===== config.mk =====
export PLATFORM = ihp-sg13g2
export DESIGN_NAME = mist1032isa_sync_fifo_wr_arbiter
export DESIGN_NICKNAME = d
export VERILOG_FILES = /design/src/rtl/mist1032isa_sync_fifo_wr_arbiter_pkg.sv /design/src/rtl/mist1032isa_sync_fifo_wr_arbiter_rr.sv /design/src/rtl/mist1032isa_sync_fifo_wr_arbiter.sv
export SDC_FILE = /design/constraint.sdc
export NUM_CORES = 1
export LEC_CHECK = 0
export CAP_MARGIN = 20
export CORE_MARGIN = 35
export CORE_UTILIZATION = 55
export DETAILED_ROUTE_END_ITERATION = 16
export DONT_BUFFER_PORTS = 1
export GPL_ROUTABILITY_DRIVEN = 0
export GPL_TIMING_DRIVEN = 0
export PLACE_DENSITY = 0.74
export SYNTH_ARGS = -nofsm -noshare
export SYNTH_HDL_FRONTEND = slang
export SYNTH_SLANG_ARGS = --single-unit

===== constraint.sdc =====
create_clock -name iCLOCK -period 1.2 [get_ports iCLOCK]
set_clock_uncertainty 0.1 [all_clocks]
set_input_delay 0.06 -clock iCLOCK [delete_from_list [all_inputs] [get_ports iCLOCK]]
set_output_delay 0.06 -clock iCLOCK [all_outputs]
set_load 0.05 [all_outputs]

===== src/rtl/mist1032isa_sync_fifo_wr_arbiter_pkg.sv =====
// Shared constants for the FIFO write-port arbiter: requester count,
// ID width and flush FSM state encodings.
package mist1032isa_sync_fifo_wr_arbiter_pkg;

  localparam int REQ_N = 4;
  localparam int ID_W  = 2;

  localparam logic [1:0] ST_IDLE   = 2'd0;
  localparam logic [1:0] ST_DRAIN  = 2'd1;
  localparam logic [1:0] ST_REMOVE = 2'd2;
  localparam logic [1:0] ST_DONE   = 2'd3;

endpackage


===== src/rtl/mist1032isa_sync_fifo_wr_arbiter_rr.sv =====
// mist1032isa_rr_arbiter4: combinational 4-way round-robin picker.
// req_i/rr_i in; grant_o (one-hot), id_o, valid_o out.
module mist1032isa_rr_arbiter4
  import mist1032isa_sync_fifo_wr_arbiter_pkg::*;
(
  input  logic [REQ_N-1:0] req_i,
  input  logic [ID_W-1:0]  rr_i,
  output logic [REQ_N-1:0] grant_o,
  output logic [ID_W-1:0]  id_o,
  output logic             valid_o
);

  logic [ID_W-1:0] idx;

  // Scan from the farthest offset down so the
  // nearest requester after rr_i wins last.
  always_comb begin
    idx     = '0;
    id_o    = '0;
    valid_o = 1'b0;
    for (int i = REQ_N - 1; i >= 0; i--) begin
      idx = rr_i + ID_W'(i);
      if (req_i[idx]) begin
        valid_o = 1'b1;
        id_o    = idx;
      end
    end
  end

  assign grant_o = valid_o ? (REQ_N'(1) << id_o) : '0;

endmodule


===== src/rtl/mist1032isa_sync_fifo_wr_arbiter.sv =====
// Round-robin share of one sync FIFO write port among 4 requesters,
// with ID tagging, full protection and sequenced flush (iREMOVE).
module mist1032isa_sync_fifo_wr_arbiter
  import mist1032isa_sync_fifo_wr_arbiter_pkg::*;
#(
  parameter int N     = 16,
  parameter int DEPTH = 4,
  parameter int D_N   = 2
)(
  input  logic                  iCLOCK,
  input  logic                  inRESET,
  input  logic [REQ_N-1:0]      iREQ_VALID,
  input  logic [REQ_N*N-1:0]    iREQ_DATA,
  output logic [REQ_N-1:0]      oREQ_ACK,
  input  logic                  iFLUSH_REQ,
  output logic                  oFLUSH_ACK,
  output logic                  oFIFO_REMOVE,
  output logic                  oFIFO_WR_EN,
  output logic [N+ID_W-1:0]     oFIFO_WR_DATA,
  input  logic                  iFIFO_FULL,
  input  logic [D_N-1:0]        iFIFO_COUNT
);

  localparam logic [D_N-1:0] CNT_LAST = D_N'(DEPTH - 1);

  logic [1:0]          state_q, state_d;
  logic [ID_W-1:0]     rr_q, rr_d;
  logic                wr_en_q, wr_en_d;
  logic [N+ID_W-1:0]   wr_data_q, wr_data_d;
  logic                remove_q, remove_d;
  logic                fack_q, fack_d;

  logic [REQ_N-1:0]    grant;
  logic [ID_W-1:0]     gnt_id;
  logic                gnt_vld;
  logic                space_ok;
  logic                accept;

  mist1032isa_rr_arbiter4 u_rr (
    .req_i   (iREQ_VALID),
    .rr_i    (rr_q),
    .grant_o (grant),
    .id_o    (gnt_id),
    .valid_o (gnt_vld)
  );

  // COUNT==DEPTH-1 plus a write in flight means the
  // FIFO is full at the next edge.
  assign space_ok = !iFIFO_FULL &&
                    !(wr_en_q && iFIFO_COUNT == CNT_LAST);

  // Reset gates the combinational ack so every
  // output is low while inRESET is asserted.
  assign accept = inRESET && (state_q == ST_IDLE) &&
                  !iFLUSH_REQ && space_ok && gnt_vld;

  assign oREQ_ACK = accept ? grant : '0;

  always_comb begin
    state_d   = state_q;
    rr_d      = rr_q;
    wr_en_d   = accept;
    wr_data_d = wr_data_q;
    remove_d  = 1'b0;
    fack_d    = 1'b0;
    if (accept) begin
      wr_data_d = {gnt_id, iREQ_DATA[gnt_id*N +: N]};
      rr_d      = gnt_id + ID_W'(1);
    end
    unique case (state_q)
      ST_IDLE: begin
        if (iFLUSH_REQ) state_d = ST_DRAIN;
      end
      ST_DRAIN: begin
        if (!wr_en_q) begin
          state_d  = ST_REMOVE;
          remove_d = 1'b1;
        end
      end
      ST_REMOVE: begin
        state_d = ST_DONE;
        fack_d  = 1'b1;
      end
      ST_DONE: begin
        state_d = ST_IDLE;
      end
    endcase
  end

  always_ff @(posedge iCLOCK or negedge inRESET) begin
    if (!inRESET) begin
      state_q   <= ST_IDLE;
      rr_q      <= '0;
      wr_en_q   <= 1'b0;
      wr_data_q <= '0;
      remove_q  <= 1'b0;
      fack_q    <= 1'b0;
    end else begin
      state_q   <= state_d;
      rr_q      <= rr_d;
      wr_en_q   <= wr_en_d;
      wr_data_q <= wr_data_d;
      remove_q  <= remove_d;
      fack_q    <= fack_d;
    end
  end

  assign oFIFO_WR_EN   = wr_en_q;
  assign oFIFO_WR_DATA = wr_data_q;
  assign oFIFO_REMOVE  = remove_q;
  assign oFLUSH_ACK    = fack_q;

endmodule


==> flow_summary.yaml, run 1 <==
floorplan:
  rows: 21
  die_h_um: 154
  top_level_ports: 99
  initial_utilization_pct: 58.7
  coreArea_sq_um: 6670
  design.die.area_sq_um: 23800
  nWellTaps: 0
  die_x_um: 154
yosys:
  syn-instance-count: 276
  synth_cell_types: 29
  ys_ff_latch: 25
  yosysWarningCount: 1
  synth.area.top_cells: "dfrbpq_1 (31%), mux2_1 (8.8%), a21oi_1 (7.9%)"
  syn_nets: 350
  syn_area_per_cell_sq_um: 14.2
  yosysSeqAreaShare_pct: 31.3
  synth_area_leader_cell: "dfrbpq_1"
  synth_top_area_share_pct: 31.3
  syn_area_sq_um: 3920
worst_hold_path:
  hold_path_class: "in2reg"
  hold_start: "iREQ_DATA[22]"
cells_and_area:
  mostFrequentLayoutCells: "buf_1 (48), a21oi_1 (34), and2_1 (32)"
  layout-drive-gt1-share_pct: 17.3
  fillers: 242
  seqCellArea_sq_um: 1230
  final_common_cell: "buf_1"
  design_area_sq_um: 5440
  diodes: 0
  syn_to_final_growth_pct: 39.0
  finish.utilization_pct: 81.6
  multi_input_area_sq_um: 2230
  stdcell_count: 376
  nets: 449
cts:
  cts.sinks: 25
  htree_num_levels: 2
  clk_latency_ps: 200
  clockBufferDepth: 2
  cts_tree: "built"
  cts-root-buf: "buf_4"
  numCtsBuffers: 5
  cts.clk_slew.worst_paths_ps: 50
critical_path:
  cp.arrival_ps: 1260
  cp-startpoint: "rr_q[0]"
  cp-start-kind: "register"
  critPathKind: "reg2out"
  r2r_setup_slack_ps: -200
  crit_path_max_fanout: 6
  crit_path_end: "oREQ_ACK[0]"
  reg2regPathDepth: 10
  end_kind: "output pin"
  r2r-start: "rr_q[0]"
  r2r_end: "oFIFO_WR_DATA[0]"
  cp.required_ps: 1040
pwr:
  clkPwrFrac_pct: 7.2
  power.density_nw_per_um2: 909
  share_comb_of_total_power_pct: 42.8
  irDropWorstVdd_v: 0.0153
  leakagePower_nw: 135
  p_sw_w: 0.00194
  p_int_w: 0.00301
  swShare_pct: 39.2
  finalPower_w: 0.00495
  seq_power_share_pct: 50.0
timing:
  worst_slack_ps: -222
  fmaxAchievable_mhz: 703
  tightest_slew_ps: 277
  maxSlewViolCount: 0
  setup_viol: 21
  post-route-min-period_ps: 1420
  rsz0062_at_grt: "true"
  drv_fanout: 0
  hold_viol_final: 0
  slew_headroom_pct: 89.0
  layout_worst_path_cycle_share_pct: 118
routing:
  drtIter0Drc: 251
  avgViaCountPerCell: 6.50
  wl_metal4_um: 617
  wl_per_cell_um: 36.2
  ant_nets: 0
  vias: 2443
  finalWirelength_mm: 13.6
  first_pass_iters: 4
  post-route-drc-count: 0
  dr_wl_metal3_mm: 6.18
  wl_metal2_mm: 6.82
outcome:
  violations: "negative setup slack"
  outcome: "finished with violations"
job:
  max-cap-violations: 0
grt:
  overflow: 0
  grt_max_degree: 26
  grt_use_total_pct: 6.93
  grt_pass1_wl_mm: 18.4
  grt_pass1_vias: 2430
  antenna_found_initial: 0
placement:
  dp_hpwl_mm: 9.86
  placedInstanceArea_sq_um: 4100
  dp.cells: 300
  portBuffers: 0
[cells by family after synthesis]
kind of cell | after synthesis | share of synthesized area [%]
flops | 25 | 31.3
mux | 19 | 8.80
simple gates | 95 | 23.3
buf+inv | 47 | 12.6
compound gates | 90 | 23.9
[power by group through the flow]
stage	registers, W	logic, W	clock network, W
after floorplan	0.00237	0.00104	0
after global placement	0.00249	0.00126	0
after detailed placement	0.00250	0.00137	0
after CTS	0.00249	0.00174	0.000352
after global routing	0.00252	0.00227	0.000376
final	0.00248	0.00212	0.000355
[through the flow]
stage / hold WS (ps) / setup WS (ps) / setup TNS, ps
floorplan: 57.0 / -21.4 / -24.6
global placement: 74.4 / -230 / -2660
detailed placement: 75.9 / -660 / -11690
CTS: 8.76 / -244 / -2680
global route: 17.5 / -290 / -4440
finish: 20.9 / -222 / -3070
[worst min path at each step]
stage                        to  slack (ps)  cells past startpoint
6_report       oFIFO_WR_DATA[6]          20                      3
5_1_grt        oFIFO_WR_DATA[6]          20                      3
4_1_cts        oFIFO_WR_DATA[6]           9                      3
3_5_place_dp         state_q[0]          80                      0
3_3_place_gp         state_q[1]          70                      0
2_1_floorplan      oFIFO_REMOVE          60                      0
[registers in the layout (all words and copies together) (netlist names)]
signal         cells
oFIFO_REMOVE       1
oFIFO_WR_EN        1
rr_q               2
oFIFO_WR_DATA     18
oFLUSH_ACK         1
state_q            2
[worst max-delay path, cell delays in order (launching register included)]
cell and delay [ps]:
dfrbpq_2 220, nor2b_2 80, buf_2 90, or2_1 70
a22oi_1 80, nand2b_2 160, buf_16 100, buf_16 70
nor2b_2 190
[layout make-up]
| cell class | instances | share of cell area [%] |
|---|---|---|
| Buffer | 23 | 7.40 |
| Clock buffer | 5 | 1.33 |
| Clock inverter | 3 | 0.300 |
| Inverter | 20 | 2.20 |
| Multi-Input combinational cell | 204 | 41.0 |
| Sequential cell | 25 | 22.7 |
| Timing Repair Buffer | 96 | 25.1 |
[layer usage]
metal   global-route usage (%)  part of all wire (%)  vias to the layer above
Metal1                       -                     -                     1204
Metal2                    16.7                    50                     1126
Metal3                    11.5                    45                      113
Metal4                       0                   4.5                        0
Metal5                       0                     0                        -
[timing repair]
action                                  CTS  global route
gates resized for setup                  56            33
endpoints found under the setup margin   24            23
setup buffers                            20            20
hold endpoints to repair                 42             0
hold buffers                             30             0
pin swaps                                18            26
[synth_stat cells (all sizes together)]
master       number
a21o              1
a21oi            34
a221oi           16
a22oi            17
and2             33
and3              1
and4              1
buf              26
dfrbpq           25
dlygate4sd1       1
inv              20
mux2             19
nand2            21
nand2b            4
nand3             4
nand3b           17
nor2              3
nor2b             4
nor3              1
nor4              1
o21ai            22
or2               4
or3               1
(Power assumes the default switching activity.)
==> run 2, diff against run 1 <==
- PLACE_DENSITY: 0.74 -> 0.72
- SKIP_LAST_GASP: default -> 1
- clock period: 1.2 -> 1.4 ns (I/O delays scaled with it)
==> flow_summary.yaml, run 2 (same netlist as run 1, synthesis figures left out) <==
outcome:
  outcome: "finished with violations"
  violations: "negative setup slack"
critical_path:
  r2r_end: "oFIFO_WR_DATA[16]"
  r2r-start: "state_q[1]"
  end_kind: "output pin"
  cp.required_ps: 1230
  r2r_setup_slack_ps: 20
  reg2regPathDepth: 11
  cp-start-kind: "register"
  crit_path_max_fanout: 4
  cp.arrival_ps: 1260
  critPathKind: "reg2out"
cells_and_area:
  layout-drive-gt1-share_pct: 15.7
  largest_reg_flops: 18
  stdcell_count: 375
  nets: 448
  design_area_sq_um: 5280
  final_common_cell: "buf_1"
  mostFrequentLayoutCells: "buf_1 (52), a21oi_1 (34), and2_1 (32)"
  diodes: 0
  syn_to_final_growth_pct: 34.7
pwr:
  irDropWorstVdd_v: 0.00790
  p_sw_w: 0.00163
  seq_power_share_pct: 52.1
  leakagePower_nw: 138
  share_comb_of_total_power_pct: 40.4
  clkPwrFrac_pct: 7.5
  swShare_pct: 40.0
  power.density_nw_per_um2: 771
  p_int_w: 0.00244
timing:
  rsz0062_at_grt: "true"
  drv_fanout: 0
  hold_viol_final: 0
  fmaxAchievable_mhz: 699
  layout_worst_path_cycle_share_pct: 102
  maxSlewViolCount: 0
  post-route-min-period_ps: 1430
  slew_headroom_pct: 89.3
  setup_viol: 3
  whs_ps: 29.3
  worst_slack_ps: -30.3
  tightest_slew_ps: 269
  fin_tns_setup_ps: -80.8
placement:
  dp_slack_ps: -563
  dp.cells: 300
  placedInstanceArea_sq_um: 4090
  portBuffers: 0
  dp_hpwl_mm: 9.80
floorplan:
  design.die.area_sq_um: 23800
  die_x_um: 154
  die_h_um: 154
  initial_utilization_pct: 58.7
  top_level_ports: 99
  nWellTaps: 0
  rows: 21
  coreArea_sq_um: 6670
grt:
  grt_max_degree: 26
  overflow: 0
  antenna_found_initial: 0
  grt_pass1_wl_mm: 18.8
  grt_use_total_pct: 7.13
  grt_pass1_vias: 2399
cts:
  cts.clk_slew.worst_paths_ps: 50
  clockBufferDepth: 2
  numCtsBuffers: 5
  clk_latency_ps: 200
  htree_num_levels: 2
  cts.sinks: 25
  cts-root-buf: "buf_4"
  cts_tree: "built"
worst_hold_path:
  whs_endpoint: "oFIFO_WR_DATA[3]"
  hold_start: "iREQ_DATA[19]"
  hold_path_class: "in2reg"
  holdPathStages: 3
routing:
  avgViaCountPerCell: 6.62
  wl_per_cell_um: 35.8
  vias: 2482
  ant_nets: 0
  drtIter0Drc: 246
  post-route-drc-count: 0
  first_pass_iters: 4
  finalWirelength_mm: 13.4
job:
  max-cap-violations: 0
## run 2: cell count changes in the layout (fill, tap and decap cells not counted), moves of 2 or more
cell | previous run | this run
buf_1 | 48 | 52
buf_8 | 16 | 11
buf_4 | 11 | 9
buf_16 | 8 | 6
buf_2 | 10 | 13
## run 2: layout make-up
type	instances	area (sq um)
buffer	21	377
clock buffer	5	72.6
clock inverter	3	16.3
fill	271	1390
inverter	20	114
multi-input combinational	204	2240
sequential	25	1230
timing repair buffer	97	1230
## run 2: critical path, stage by stage (launching register included)
cell	delay [ps]
dfrbpq_2	200
nor4_2	150
and3_1	170
buf_8	90
buf_16	70
buf_16	60
nand3_1	100
nor2_2	230
## run 2: repair_timing
item / in CTS / in global routing
setup buffers: 21 / 20
hold endpoints to repair: 42 / 1
hold buffers: 30 / 1
pin swaps: 15 / 13
gates resized for setup: 57 / 15
endpoints found under the setup margin: 20 / 21
## run 2: per-layer routing
layer | global-route usage (%) | wire [um] | vias up
Metal1 | - | - | 1203
Metal2 | 18.0 | 6590 | 1153
Metal3 | 11.2 | 6000 | 126
Metal4 | 0 | 834 | 0
Metal5 | 0 | 0 | -
## run 2: worst max-delay path by stage
stage	start	end	slack, ps	cells past startpoint
finish	state_q[1]	oREQ_ACK[1]	-30	7
global route	state_q[1]	oREQ_ACK[1]	-120	7
CTS	rr_q[1]	oREQ_ACK[1]	-20	8
detailed placement	iREQ_VALID[3]	oREQ_ACK[1]	-560	12
global placement	rr_q[0]	oREQ_ACK[1]	-180	7
floorplan	rr_q[0]	oREQ_ACK[1]	50	7
## run 2: power groups by stage
stage	clock, W	sequential [W]	combinational [W]
2_1_floorplan	0	0.00203	0.000889
3_3_place_gp	0	0.00214	0.00107
3_5_place_dp	0	0.00214	0.00116
4_1_cts	0.000297	0.00214	0.00148
5_1_grt	0.000333	0.00216	0.00176
6_report	0.000307	0.00212	0.00164
## run 2: stage by stage
step	total power, W	util [%]
2_1_floorplan	0.00292	-
3_3_place_gp	0.00321	58.7
3_5_place_dp	0.00331	61.4
4_1_cts	0.00392	76.4
5_1_grt	0.00425	79.2
6_report	0.00407	79.2
==> run 3, diff against run 2 <==
- CAP_MARGIN: 20 -> 40
- CORE_UTILIZATION: 55 -> 40
- PLACE_DENSITY: 0.72 -> default
==> flow_summary.yaml, run 3 (same netlist as run 1, synthesis figures left out) <==
pwr:
  finalPower_w: 0.00400
  share_comb_of_total_power_pct: 39.8
  power.density_nw_per_um2: 787
  p_int_w: 0.00240
  leakagePower_nw: 302
  irDropWorstVdd_v: 0.0102
  seq_power_share_pct: 52.9
  p_sw_w: 0.00160
  swShare_pct: 40.0
  clkPwrFrac_pct: 7.4
timing:
  fmaxAchievable_mhz: 740
  rsz0062_at_grt: "true"
  tightest_slew_ps: 260
  drv_fanout: 0
  setup_viol: 0
  layout_worst_path_cycle_share_pct: 96.5
  slew_headroom_pct: 89.6
  worst_slack_ps: 48.7
  post-route-min-period_ps: 1350
  fin_tns_setup_ps: 0
  hold_viol_final: 0
  maxSlewViolCount: 0
cts:
  clk_latency_ps: 190
  numCtsBuffers: 5
  cts.clk_slew.worst_paths_ps: 50
  htree_num_levels: 2
  cts_tree: "built"
  clockBufferDepth: 2
  cts.sinks: 25
  cts-root-buf: "buf_4"
cells_and_area:
  diodes: 0
  largest_reg_flops: 18
  layout-drive-gt1-share_pct: 15.7
  finish.utilization_pct: 54.3
  final_common_cell: "buf_1"
  syn_to_final_growth_pct: 29.6
  nets: 435
  stdcell_count: 362
  mostFrequentLayoutCells: "buf_1 (45), a21oi_1 (34), and2_1 (32)"
placement:
  portBuffers: 0
  dp_slack_ps: -581
  dp.cells: 300
  dp_hpwl_mm: 10.4
grt:
  grt_use_total_pct: 6.00
  overflow: 0
  grt_pass1_vias: 2375
  antenna_found_initial: 0
  grt_max_degree: 26
  grt_pass1_wl_mm: 18.6
floorplan:
  top_level_ports: 99
  nWellTaps: 0
  rows: 25
  die_h_um: 169
  initial_utilization_pct: 41.9
  die_x_um: 169
  coreArea_sq_um: 9340
  design.die.area_sq_um: 28500
critical_path:
  slowest_stage: "dfrbpq_2"
  reg2regPathDepth: 9
  crit_path_max_fanout: 8
  r2r_end: "oFIFO_WR_DATA[8]"
  r2r-start: "rr_q[0]"
  end_kind: "output pin"
  crit_chain: "nand2_2, buf_1, nand3b_1, a22oi_1, nand2b_2, buf_8, buf_16, nor2b_2"
  r2r_setup_slack_ps: 60
  cp.arrival_ps: 1180
  crit_buf_inv: 3
  cp_top_family: "simple AND/OR/NAND/NOR gates"
  critPathKind: "reg2out"
  cpPeakStageDelay_ps: 240
  cp.required_ps: 1230
  cp-start-kind: "register"
job:
  max-cap-violations: 0
routing:
  dr_wl_metal3_mm: 6.63
  first_pass_iters: 4
  avgViaCountPerCell: 6.19
  wl_per_cell_um: 36.8
  vias: 2240
  wl_metal2_mm: 6.53
  top_layer: "Metal4"
  ant_nets: 0
  post-route-drc-count: 0
  drtIter0Drc: 123
  finalWirelength_mm: 13.3
  wl_metal4_um: 167
worst_hold_path:
  hold_start: "iREQ_DATA[18]"
  whs_endpoint: "oFIFO_WR_DATA[2]"
  hold_path_class: "in2reg"
  holdPathStages: 3
outcome:
  outcome: "completed"
[run 3: worst reg2reg max path, delay by kind of cell (launching register included)]
family,cells,stage delay (ps)
buf+inv,4,400
compound gates,2,240
flops,1,220
mux,1,150
simple gates,2,110
[run 3: area by class of cell]
| cell class | count | area [sq um] |
|---|---|---|
| Fill cell | 540 | 4270 |
| Multi-Input combinational cell | 204 | 2240 |
| Sequential cell | 25 | 1230 |
| Timing Repair Buffer | 84 | 1080 |
| Buffer | 21 | 327 |
| Inverter | 20 | 114 |
| Clock buffer | 5 | 72.6 |
| Clock inverter | 3 | 16.3 |
[run 3: how the worst max path moves through the flow]
stage | start | endpoint | slack [ps] | cells after the start
finish | rr_q[1] | oREQ_ACK[0] | 50 | 8
global route | rr_q[1] | oREQ_ACK[0] | -30 | 8
CTS | state_q[1] | oREQ_ACK[1] | -40 | 7
detailed placement | iREQ_VALID[3] | oREQ_ACK[0] | -580 | 13
global placement | rr_q[0] | oREQ_ACK[1] | -200 | 7
floorplan | rr_q[0] | oREQ_ACK[1] | 50 | 7
[run 3: repair_timing]
item,4_1_cts,5_1_grt
hold buffers,27,0
endpoints found under the hold margin,42,0
setup buffers,28,5
endpoints found under the setup margin,20,17
pin swaps,12,15
resized for setup,58,17
[run 3: per-stage QoR]
stage	hold WS, ps	cell area, sq um
6_report	10.5	5080
5_1_grt	2.95	5080
4_1_cts	1.17	5150
3_5_place_dp	90.2	4090
3_3_place_gp	87.1	3920
2_1_floorplan	67.0	3920
[run 3: routing by layer]
layer,vias up,track usage [%]
Metal1,1168,-
Metal2,1040,13.7
Metal3,32,10.6
Metal4,0,0
Metal5,-,0
[run 3: power by group through the flow]
stage                     registers, W  clock network (W)  logic, W
after floorplan                0.00203                  0  0.000889
after global placement         0.00214                  0   0.00108
after detailed placement       0.00215                  0   0.00117
after CTS                      0.00213           0.000302   0.00160
after global routing           0.00216           0.000331   0.00172
final                          0.00211           0.000294   0.00159
